<file path="src/rtl/mem_req_initiator.sv">
// Byte-serial MOV/MOC initiator: splits byte/halfword/word accesses into byte transfers.
// Optional MEM_REQ_SIGN_EXT_EN adds SGN for sign-extended byte/halfword loads.
module mem_req_initiator #(
  parameter int ADDR_W  = 8,
  parameter int TIMEOUT = 15
) (
  input  logic              CLK,
  input  logic              RESET,
  input  logic              REQ,
`ifdef MEM_REQ_SIGN_EXT_EN
  input  logic              SGN,
`endif
  input  logic              RW,
  input  logic [1:0]        SIZE,
  input  logic [ADDR_W-1:0] ADDR,
  input  logic [31:0]       WDATA,
  output logic              BUSY,
  output logic              DONE,
  output logic              ERR,
  output logic [31:0]       RDATA,
  output logic              MOV,
  output logic              MRW,
  output logic [ADDR_W-1:0] MADDR,
  output logic [7:0]        MDOUT,
  input  logic [7:0]        MDIN,
  input  logic              MOC,
  output logic [2:0]        fsm_state
);

  // Handshake: MOV rises with MADDR/MRW/MDOUT stable and stays high until MOC is
  // seen high; MOC must then fall before the next byte's MOV may rise.
  typedef enum logic [2:0] {
    S_IDLE, S_ISSUE, S_WAIT_HI, S_WAIT_LO, S_FINISH, S_FAULT
  } state_t;

  localparam logic [7:0] TIMER_INIT = TIMEOUT[7:0];

  state_t              state, state_nxt;
  logic                rw_q;
  logic [1:0]          size_q;
  logic [ADDR_W-1:0]   addr_q;
  logic [31:0]         wdata_q;
  logic [31:0]         rbuf_q;
  logic [31:0]         rdata_q;
  logic [31:0]         rdata_ext;
  logic [1:0]          idx_q, idx_nxt;
  logic [7:0]          timer_q, timer_nxt;
  logic [1:0]          last_idx;
  logic                misaligned;
  logic                capture;
  logic                load_rdata;
  logic                sgn_eff;

  assign misaligned = (SIZE == 2'b11) ||
                      ((SIZE == 2'b01) && ADDR[0]) ||
                      ((SIZE == 2'b10) && (ADDR[1:0] != 2'b00));

  // Index of the final byte: 0, 1 or 3 for byte, halfword, word.
  assign last_idx = {size_q[1], size_q[1] | size_q[0]};

  always_comb begin
    state_nxt  = state;
    idx_nxt    = idx_q;
    timer_nxt  = timer_q;
    capture    = 1'b0;
    load_rdata = 1'b0;
    unique case (state)
      S_IDLE: begin
        if (REQ) begin
          idx_nxt   = 2'd0;
          state_nxt = misaligned ? S_FAULT : S_ISSUE;
        end
      end
      S_ISSUE: begin
        timer_nxt = TIMER_INIT;
        state_nxt = S_WAIT_HI;
      end
      S_WAIT_HI: begin
        if (MOC) begin
          capture   = rw_q;
          timer_nxt = TIMER_INIT;
          state_nxt = S_WAIT_LO;
        end else if (timer_q <= 8'd1) begin
          state_nxt = S_FAULT;
        end else begin
          timer_nxt = timer_q - 8'd1;
        end
      end
      S_WAIT_LO: begin
        if (!MOC) begin
          if (idx_q == last_idx) begin
            load_rdata = rw_q;
            state_nxt  = S_FINISH;
          end else begin
            idx_nxt   = idx_q + 2'd1;
            state_nxt = S_ISSUE;
          end
        end else if (timer_q <= 8'd1) begin
          state_nxt = S_FAULT;
        end else begin
          timer_nxt = timer_q - 8'd1;
        end
      end
      S_FINISH: state_nxt = S_IDLE;
      S_FAULT:  state_nxt = S_IDLE;
      default:  state_nxt = S_IDLE;
    endcase
  end

`ifdef MEM_REQ_SIGN_EXT_EN
  logic sgn_q;
  always_ff @(posedge CLK) begin
    if (RESET) begin
      sgn_q <= 1'b0;
    end else if (state == S_IDLE && REQ) begin
      sgn_q <= SGN;
    end
  end
  assign sgn_eff = sgn_q;
`else
  assign sgn_eff = 1'b0;
`endif

  always_comb begin
    unique case (size_q)
      2'b00:   rdata_ext = {{24{sgn_eff & rbuf_q[7]}},  rbuf_q[7:0]};
      2'b01:   rdata_ext = {{16{sgn_eff & rbuf_q[15]}}, rbuf_q[15:0]};
      default: rdata_ext = rbuf_q;
    endcase
  end

  always_ff @(posedge CLK) begin
    if (RESET) begin
      state   <= S_IDLE;
      idx_q   <= 2'd0;
      timer_q <= 8'd0;
      rw_q    <= 1'b0;
      size_q  <= 2'b00;
      addr_q  <= '0;
      wdata_q <= 32'd0;
      rbuf_q  <= 32'd0;
      rdata_q <= 32'd0;
    end else begin
      state   <= state_nxt;
      idx_q   <= idx_nxt;
      timer_q <= timer_nxt;
      if (state == S_IDLE && REQ) begin
        rw_q    <= RW;
        size_q  <= SIZE;
        addr_q  <= ADDR;
        wdata_q <= WDATA;
        rbuf_q  <= 32'd0;
      end
      if (capture) rbuf_q[{idx_q, 3'b000} +: 8] <= MDIN;
      if (load_rdata) rdata_q <= rdata_ext;
    end
  end

  // Bus outputs decode straight from registered state so they hold stable across WAIT_HI.
  assign BUSY      = (state != S_IDLE);
  assign DONE      = (state == S_FINISH);
  assign ERR       = (state == S_FAULT);
  assign MOV       = (state == S_ISSUE) || (state == S_WAIT_HI);
  assign MRW       = rw_q;
  assign MADDR     = addr_q + ADDR_W'(idx_q);
  assign MDOUT     = wdata_q[{idx_q, 3'b000} +: 8];
  assign RDATA     = rdata_q;
  assign fsm_state = state;

endmodule

</file>
<file path="config.mk">
export PLATFORM = asap7
export DESIGN_NAME = mem_req_initiator
export DESIGN_NICKNAME = d
export VERILOG_FILES = /design/src/rtl/mem_req_initiator.sv
export SDC_FILE = /design/constraint.sdc
export NUM_CORES = 1
export LEC_CHECK = 0
export ABC_CLOCK_PERIOD_IN_PS = 598
export CAP_MARGIN = 20
export CORE_MARGIN = 1
export CORE_UTILIZATION = 30
export CORNER = WC
export DETAILED_ROUTE_END_ITERATION = 16
export DONT_BUFFER_PORTS = 1
export GPL_TIMING_DRIVEN = 0
export PLACE_DENSITY_LB_ADDON = 0.1
export REMOVE_ABC_BUFFERS = 1
export SLEW_MARGIN = 30
export SYNTH_ARGS = -nofsm -noshare
export SYNTH_HDL_FRONTEND = slang
export SYNTH_SLANG_ARGS = --single-unit
</file>
<file path="constraint.sdc">
# times in ps, capacitances in fF
create_clock -name CLK -period 598 [get_ports CLK]
set_input_delay 29.9 -clock CLK [delete_from_list [all_inputs] [get_ports CLK]]
set_output_delay 29.9 -clock CLK [all_outputs]
set_load 0.5 [all_outputs]
</file>
==> impl_metrics.csv, run 1 <==
group,metric,value,unit
run_status,status,"complete, no violations",
timing,fin_skew,8.00,ps
die,start_util,30.4,%
yosys,synth_area,88.8,µm²
die,die_x,19.2,µm
worst_setup_path,required,700,ps
drt,dr_wl_m3,975,µm
drt,drtPass1Iterations,4,
timing,min_period,576,ps
die,row_count,63,
yosys,syn_area_per_cell,0.127,µm²
yosys,seq_area_frac_synth,39.4,%
finish,fillers,1417,
die,dieArea,369,µm²
timing,fin_tns_setup,0,ps
global_routing,grt_max_degree,78,
pwr,worst_ir_drop_vdd,2.34,mV
global_routing,grt_pass1_vias,6162,
placement,gp_congestion,0.504,
drt,detail_route.wirelength.m2,861,µm
timing,setup_viol,0,
timing,relSlewSlack,37.8,%
pwr,total_leakage_power,1440,nW
worst_setup_path,cp-start-kind,"register",
global_routing,grt_pass1_wl,3.15,mm
clock_tree,ctsHtreeMaxLevel,4,
finish,diodes,0,
placement,place_hpwl,1.33,mm
global_routing,groute.usage.overall,6.83,%
worst_setup_path,path_class,"register to register",
placement,io_buffers,0,
drt,wire_per_inst,2.12,µm
yosys,synth_cell_types,34,
finish,utilization,36.9,%
worst_setup_path,worstPathArrival,678,ps
pwr,power_density,6120,nW/µm²
timing,hold_violations,0,
global_routing,grt_remaining_overflow,0,
finish,final_nets,881,
yosys,synth_cells,702,
finish,multiInputGateArea,42.0,µm²
clock_tree,clk_latency,124,ps
drt,dr.first_iter.drc_count,147,
drt,vias,6368,
yosys,ys_ff_latch,120,
timing,fmax,1740,MHz
clock_tree,clk_pin_slew,23,ps
finish,layout_common_cells,"BUFx2 (175), DFFHQNx1 (114), NAND2x1 (90)",
drt,via_per_inst,6.61,
placement,placed_area,87.6,µm²
worst_setup_path,cp_max_fo,9,
drt,wl_m4,126,µm
clock_tree,tritoncts,"done",
clock_tree,cts.sinks,120,
finish,drive_gt1_share,45.8,%
die,fp.dieH,19.2,µm
finish,area_growth,21.2,%
worst_setup_path,crit_path_end_kind,"register",
drt,finalWirelength,2.04,mm
timing,slew_viol_final,0,
yosys,ys_warn_count,1,
clock_tree,clock_path_buffers,2,
finish,seqCellArea,35.1,µm²
worst_hold_path,hp-class,"input pin to register",
clock_tree,cts-root-buf,"BUFx4",
timing,finalCritPeriodShare,96.4,%
die,core_area,292,µm²
drt,drcViolationCount,0,
timing,tightest_slew,199,ps
drt,detail-route-antenna-nets,0,
finish,final_common_cell,"BUFx2",
timing,rsz0062_at_grt,"no",
flow_run,max-cap-violations,0,
clock_tree,cts_buffers,17,
die,io_pins,111,
finish,final_area,108,µm²
[cells by family after synthesis]
| family | Yosys count | synth area share (%) |
|---|---|---|
| adders and majority gates | 1 | 0.230 |
| and+or+nand+nor | 263 | 27.6 |
| DFF | 120 | 39.4 |
| AOI/OAI and AO/OA | 137 | 17.5 |
| xor gates and xnor gates | 11 | 1.99 |
| buffers and inverters | 170 | 13.3 |
[worst max-delay path, stage by stage (launching register included)]
cell	delay, ps
DFFHQNx2	128
AND3x4	61
NAND2x1	40
BUFx3	47
BUFx3	39
BUFx4f	39
BUFx3	40
BUFx4f	40
BUFx3	42
OR2x2	34
OA211x2	37
[cell type report]
class,instances,share of cell area (%)
repair buffers,208,15.9
multi-input cells,412,39.0
well taps,126,3.41
clock buffers,29,6.11
clock inverters,3,0.230
flip-flops and latches,120,32.6
inverters,66,2.76
[path summary, 6_finish.rpt]
check / from / end / slack, ps / cells past startpoint
worst min register to register: rbuf_q[12] / RDATA[12] / 87 / 2
worst min-delay path: MDIN[0] / rbuf_q[8] / 7 / 5
worst max-delay path: fsm_state[0] / wdata_q[30] / 22 / 10
worst max register to register: fsm_state[0] / wdata_q[30] / 22 / 10
[metrics by stage]
step                      hold WS (ps)  total power [W]  instances  setup WS, ps
after floorplan                   21.2         0.000350        598         -74.5
after global placement            34.3         0.000369        724          -191
after detailed placement          36.0         0.000373        754          1.84
after CTS                        -17.9         0.000661        948          4.00
after global routing             0.158         0.000680        964         0.586
final                             7.36         0.000659        964          21.7
[cell usage after synthesis (all sizes together)]
library cell	count	area [µm²]
DFFHQN	120	35.0
BUF	104	8.91
NAND2	102	9.62
OR3	72	6.30
INV	66	2.95
OA211	62	7.23
AOI21	34	3.97
OR2	23	2.01
AO21	21	1.84
NOR2	18	1.63
OR4	16	1.63
AND3	11	1.08
AND2	10	0.875
OA21	8	0.816
AND4	6	0.656
OAI21	6	0.700
XOR2	6	0.962
XNOR2	5	0.802
AND5	3	0.350
AO221	2	0.292
NAND3	2	0.321
AO32	1	0.117
AO33	1	0.146
AOI221	1	0.204
FA	1	0.204
OA31	1	0.219
[routing by layer]
| layer | up-vias | global-route usage [%] | share of wire, % |
|---|---|---|---|
| M2 | 3477 | 15.4 | 42 |
| M4 | 85 | 2.40 | 6.2 |
| M1 | 2540 | - | - |
| M7 | - | 0 | 0 |
| M6 | 0 | 0 | 0 |
| M3 | 266 | 13.3 | 48 |
| M5 | 0 | 2.21 | 3.7 |
[timing repair]
action / CTS / global route
hold buffers: 159 / 11
endpoints found under the hold margin: 117 / 12
setup endpoints to repair: 4 / 5
setup buffers: 3 / 5
[flip-flops by register name, summed over array words and instances, names as in the netlist]
register / flops
RDATA: 32
rbuf_q: 32
wdata_q: 32
addr_q: 8
timer_q: 8
fsm_state: 3
idx_q: 2
size_q: 2
MRW: 1
[where the power goes]
part	total [W]	switching (W)	internal [W]
registers	0.000240	0.0000181	0.000222
clock network	0.000266	0.0000817	0.000184
logic	0.000153	0.0000692	0.0000827
Note: power is estimated with default switching activity, not from simulation.
==> run 2, diff against run 1 <==
- CORE_MARGIN: 1 -> unset
- CTS_BUF_LIST: unset -> BUFx4_ASAP7_75t_R
- HOLD_SLACK_MARGIN: unset -> 8.0
==> impl_metrics.csv, run 2 (synthesis results as in run 1) <==
group,metric,value,unit
worst_setup_path,crit_chain,"AND3x4 -> NAND2x1 -> BUFx3 -> BUFx3 -> BUFx4f -> BUFx3 -> BUFx4f -> BUFx3 -> OR2x2 -> OA211x2",
timing,fmax,1810,MHz
clock_tree,clk_pin_slew,36,ps
worst_setup_path,reg2reg_to,"wdata_q[6]",
worst_setup_path,crit_path_end_kind,"register",
worst_setup_path,crit_slowest_cell,"DFFHQNx2",
timing,setup_viol,0,
timing,fin_ws,44.1,ps
finish,layout_common_cells,"BUFx2 (178), DFFHQNx1 (114), NAND2x1 (90)",
finish,utilization,35.5,%
placement,io_buffers,0,
timing,relSlewSlack,36.6,%
worst_setup_path,worstPathArrival,643,ps
finish,fillers,1428,
worst_hold_path,min_from,"MDIN[4]",
placement,place_hpwl,1.33,mm
clock_tree,tritoncts,"done",
worst_setup_path,cp_max_fo,9,
global_routing,grt_pass1_wl,3.13,mm
die,core_area,292,µm²
global_routing,grt_max_degree,78,
drt,dr.first_iter.drc_count,107,
drt,drtPass1Iterations,4,
flow_run,max-cap-violations,0,
finish,area_growth,16.9,%
placement,gp_congestion,0.504,
run_status,status,"complete, no violations",
placement,dp_slack,1.84,ps
timing,finalCritPeriodShare,92.6,%
timing,fin_tns_setup,0,ps
timing,fin_skew,8.26,ps
die,start_util,30.4,%
worst_setup_path,path_class,"register to register",
die,row_count,63,
die,dieArea,369,µm²
die,die_x,19.2,µm
worst_setup_path,critPathMaxStageDelay,110,ps
pwr,worst_ir_drop_vdd,1.71,mV
timing,slew_viol_final,0,
finish,diodes,0,
drt,wire_per_inst,2.11,µm
worst_setup_path,cp-start-kind,"register",
clock_tree,cts_buffers,17,
finish,final_common_cell,"BUFx2",
clock_tree,cts.sinks,120,
timing,hold_violations,0,
pwr,total_leakage_power,1350,nW
worst_setup_path,r2r_cells,10,
worst_setup_path,r2r_slack,44,ps
drt,finalWirelength,2.04,mm
drt,vias,6377,
global_routing,grt_pass1_vias,6167,
worst_hold_path,hp-class,"input pin to register",
clock_tree,clock_path_buffers,2,
worst_setup_path,reg2reg_from,"fsm_state[2]",
finish,drive_gt1_share,46.0,%
timing,min_period,554,ps
global_routing,groute.usage.overall,6.78,%
drt,detail-route-antenna-nets,0,
worst_setup_path,required,688,ps
worst_setup_path,cpMostUsedCell,"BUFx3",
die,fp.dieH,19.2,µm
clock_tree,cts-root-buf,"BUFx4",
clock_tree,clk_latency,111,ps
timing,rsz0062_at_grt,"no",
worst_hold_path,hold_end,"rbuf_q[12]",
worst_hold_path,holdPathStages,5,
drt,via_per_inst,6.59,
die,io_pins,111,
pwr,p_total,0.000514,W
timing,tightest_slew,203,ps
global_routing,grt_remaining_overflow,0,
pwr,power_density,4950,nW/µm²
clock_tree,ctsHtreeMaxLevel,4,
drt,drcViolationCount,0,
finish,final_nets,884,
-- run 2: layout make-up --
class	count	area [µm²]	share of cell area, %
multi-input combinational	412	42.0	40.4
tap	126	3.67	3.54
clock inverter	15	1.06	1.02
timing repair buffer	211	17.3	16.7
inverter	66	2.97	2.86
clock buffer	17	1.74	1.67
sequential	120	35.1	33.8
-- run 2: worst max-delay path by stage --
stage	startpoint	to	slack (ps)	depth (start not counted)
after global placement	fsm_state[2]	wdata_q[30]	-191	4
final	fsm_state[2]	wdata_q[6]	44	10
after CTS	fsm_state[2]	wdata_q[6]	7	10
after floorplan	fsm_state[2]	MRW	-74	4
after global routing	idx_q[1]	MADDR[7]	15	6
after detailed placement	fsm_state[2]	wdata_q[30]	2	10
-- run 2: timing repair --
action,CTS,global route
hold buffers,159,13
setup buffers,3,6
endpoints found under the hold margin,117,13
setup endpoints to repair,4,2
-- run 2: metal layers --
metal  vias to the layer above  track usage (%)  wire, µm
M4                          86             2.36       117
M6                           0                0         0
M2                        3496             15.4       865
M5                           0             2.15        76
M3                         249             13.2       977
M7                           -                0         0
M1                        2546                -         -
-- run 2: worst max-delay path, delay by kind of cell, from the launching register on --
family	cells	cell delay, ps
AND/OR/NAND/NOR	3	133
buffers and inverters	6	246
AO/OA/AOI/OAI	1	38
flip-flops	1	110
-- run 2: power by group --
group / switching [W] / internal [W] / total [W]
registers: 0.0000169 / 0.000220 / 0.000238
clock network: 0.0000750 / 0.0000469 / 0.000122
logic: 0.0000708 / 0.0000831 / 0.000155
total: 0.000163 / 0.000350 / 0.000514
-- run 2: through the flow --
step | hold slack [ps] | instance area, µm² | cells
after detailed placement | 36.0 | 87.6 | 754
after CTS | -9.67 | 102 | 948
final | 17.8 | 104 | 967
after global placement | 34.3 | 83.6 | 724
after global routing | 8.37 | 104 | 967
after floorplan | 21.2 | 79.9 | 598
==> run 3, diff against run 2 <==
- CORE_UTILIZATION: 30 -> 50
==> impl_metrics.csv, run 3 (synthesis results as in run 1) <==
group,metric,value,unit
finish,seqCellArea,35.1,µm²
placement,place_inst,724,
timing,fin_tns_setup,0,ps
die,row_count,49,
finish,fillers,946,
placement,dp_slack,44.8,ps
clock_tree,clock_path_buffers,2,
drt,dr_wl_m3,869,µm
worst_setup_path,worstPathArrival,548,ps
pwr,pwr-share-clk,24.3,%
timing,hold_violations,0,
drt,dr.first_iter.drc_count,178,
finish,layout_common_cells,"BUFx2 (165), DFFHQNx1 (116), NAND2x1 (90)",
worst_setup_path,crit_cells,7,
die,fp.dieH,15.3,µm
pwr,power_density,5050,nW/µm²
run_status,status,"complete, no violations",
die,start_util,50.5,%
clock_tree,cts_buffers,17,
global_routing,grt_max_degree,78,
flow_run,max-cap-violations,0,
global_routing,groute.usage.overall,9.40,%
pwr,total_leakage_power,1330,nW
clock_tree,ctsHtreeMaxLevel,4,
die,core_area,176,µm²
worst_setup_path,crit_slowest_cell,"DFFHQNx3",
pwr,power.share.switching,31.1,%
worst_setup_path,cp-start-kind,"register",
clock_tree,tritoncts,"done",
drt,drtPass1Iterations,4,
global_routing,grt_pass1_wl,2.83,mm
drt,wire_per_inst,1.94,µm
timing,rsz0062_at_grt,"yes",
worst_setup_path,critPathMaxStageDelay,119,ps
drt,drcViolationCount,0,
timing,relSlewSlack,39.4,%
worst_setup_path,cp_max_fo,21,
global_routing,grt_pass1_vias,6141,
worst_hold_path,holdPathStages,5,
drt,detail_route.wirelength.m2,699,µm
timing,tightest_slew,194,ps
worst_setup_path,cpMostUsedCell,"OR3x1",
drt,vias,6373,
timing,min_period,578,ps
drt,wl_m4,151,µm
finish,area_growth,14.9,%
drt,detail-route-antenna-nets,0,
worst_setup_path,cp_num_buf_inv,2,
worst_setup_path,path_class,"register to output pin",
worst_setup_path,crit_chain,"BUFx12f -> INVx2 -> FAx1 -> OR3x1 -> OR3x1 -> NOR2x1 -> XNOR2x2",
worst_hold_path,hp-class,"input pin to register",
timing,slew_viol_final,0,
timing,fmax,1730,MHz
placement,place_hpwl,1.15,mm
pwr,seqPwrFrac,46.6,%
die,dieArea,235,µm²
pwr,intPower,0.000354,W
timing,fin_skew,7.87,ps
pwr,worst_ir_drop_vdd,1.51,mV
pwr,combPwrFrac,29.1,%
drt,finalWirelength,1.79,mm
worst_setup_path,crit_path_end_kind,"output pin",
finish,final_common_cell,"BUFx2",
worst_setup_path,required,568,ps
timing,fin_ws,20.2,ps
drt,via_per_inst,6.89,
timing,finalCritPeriodShare,96.6,%
worst_setup_path,r2r_cells,10,
pwr,power.switching,0.000161,W
finish,utilization,58.1,%
finish,diodes,0,
die,io_pins,111,
placement,io_buffers,0,
worst_setup_path,path_delay_family,"simple AND/OR/NAND/NOR gates",
clock_tree,clk_pin_slew,35,ps
clock_tree,cts.sinks,120,
placement,gp_congestion,0.565,
timing,setup_viol,0,
finish,multiInputGateArea,42.0,µm²
die,die_x,15.3,µm
clock_tree,clk_latency,108,ps
finish,drive_gt1_share,44.9,%
clock_tree,cts-root-buf,"BUFx4",
finish,final_nets,870,
global_routing,grt_remaining_overflow,0,
finish,instances_no_fill,925,
## run 3: changes by cell type in the layout (fill, tap and decap cells not counted), sizes merged
cell / change
BUF: -12
INV: -2
## run 3: routing by layer
layer	up-vias	part of all wire, %	track usage, %
M1	2518	-	-
M7	-	0	0
M5	0	3.9	2.79
M3	332	49	18.2
M2	3437	39	21.2
M6	0	0	0
M4	86	8.4	3.76
## run 3: worst paths after layout
| path | startpoint | slack [ps] | end |
|---|---|---|---|
| max reg2reg | fsm_state[1] | 25 | wdata_q[27] |
| min reg2reg | rbuf_q[10] | 88 | RDATA[10] |
| min | MDIN[4] | 19 | rbuf_q[28] |
| max | idx_q[1] | 20 | MADDR[7] |
## run 3: worst reg2reg max path, stage delays in order, from the launching register on
cell and delay (ps):
DFFHQNx1 135, AND3x4 74, NAND2x1 35, BUFx3 50, BUFx4f 42, BUFx4f 40
BUFx3 41, BUFx3 43, OR2x2 34, BUFx2 23, OA211x2 37
## run 3: power by group through the flow
| stage | clock network [W] | logic, W | registers (W) |
|---|---|---|---|
| after global routing | 0.000132 | 0.000157 | 0.000242 |
| final | 0.000125 | 0.000150 | 0.000240 |
| after floorplan | 0 | 0.000106 | 0.000245 |
| after global placement | 0 | 0.000118 | 0.000247 |
| after detailed placement | 0 | 0.000123 | 0.000248 |
| after CTS | 0.000127 | 0.000148 | 0.000240 |
## run 3: per-stage QoR
stage                     total power [W]  hold WS (ps)  area, µm²
after detailed placement         0.000371          31.7       86.6
after global routing             0.000531          8.11        102
after floorplan                  0.000350          21.2       79.9
after CTS                        0.000516         -7.98        101
final                            0.000516          18.6        102
after global placement           0.000366          31.6       82.8
## run 3: repair_timing
action / 4_1_cts / 5_1_grt
pin swaps: 0 / 1
endpoints found under the setup margin: 2 / 3
hold buffers: 152 / 11
hold endpoints to repair: 114 / 12
setup buffers: 2 / 2
## run 3: cell type report
class                      instances  area share (%)
multi-input combinational        412            41.1
tap                               98            2.80
sequential                       120            34.4
inverter                          66            2.91
clock buffer                      19            1.90
timing repair buffer             197            15.9
clock inverter                    13           0.986
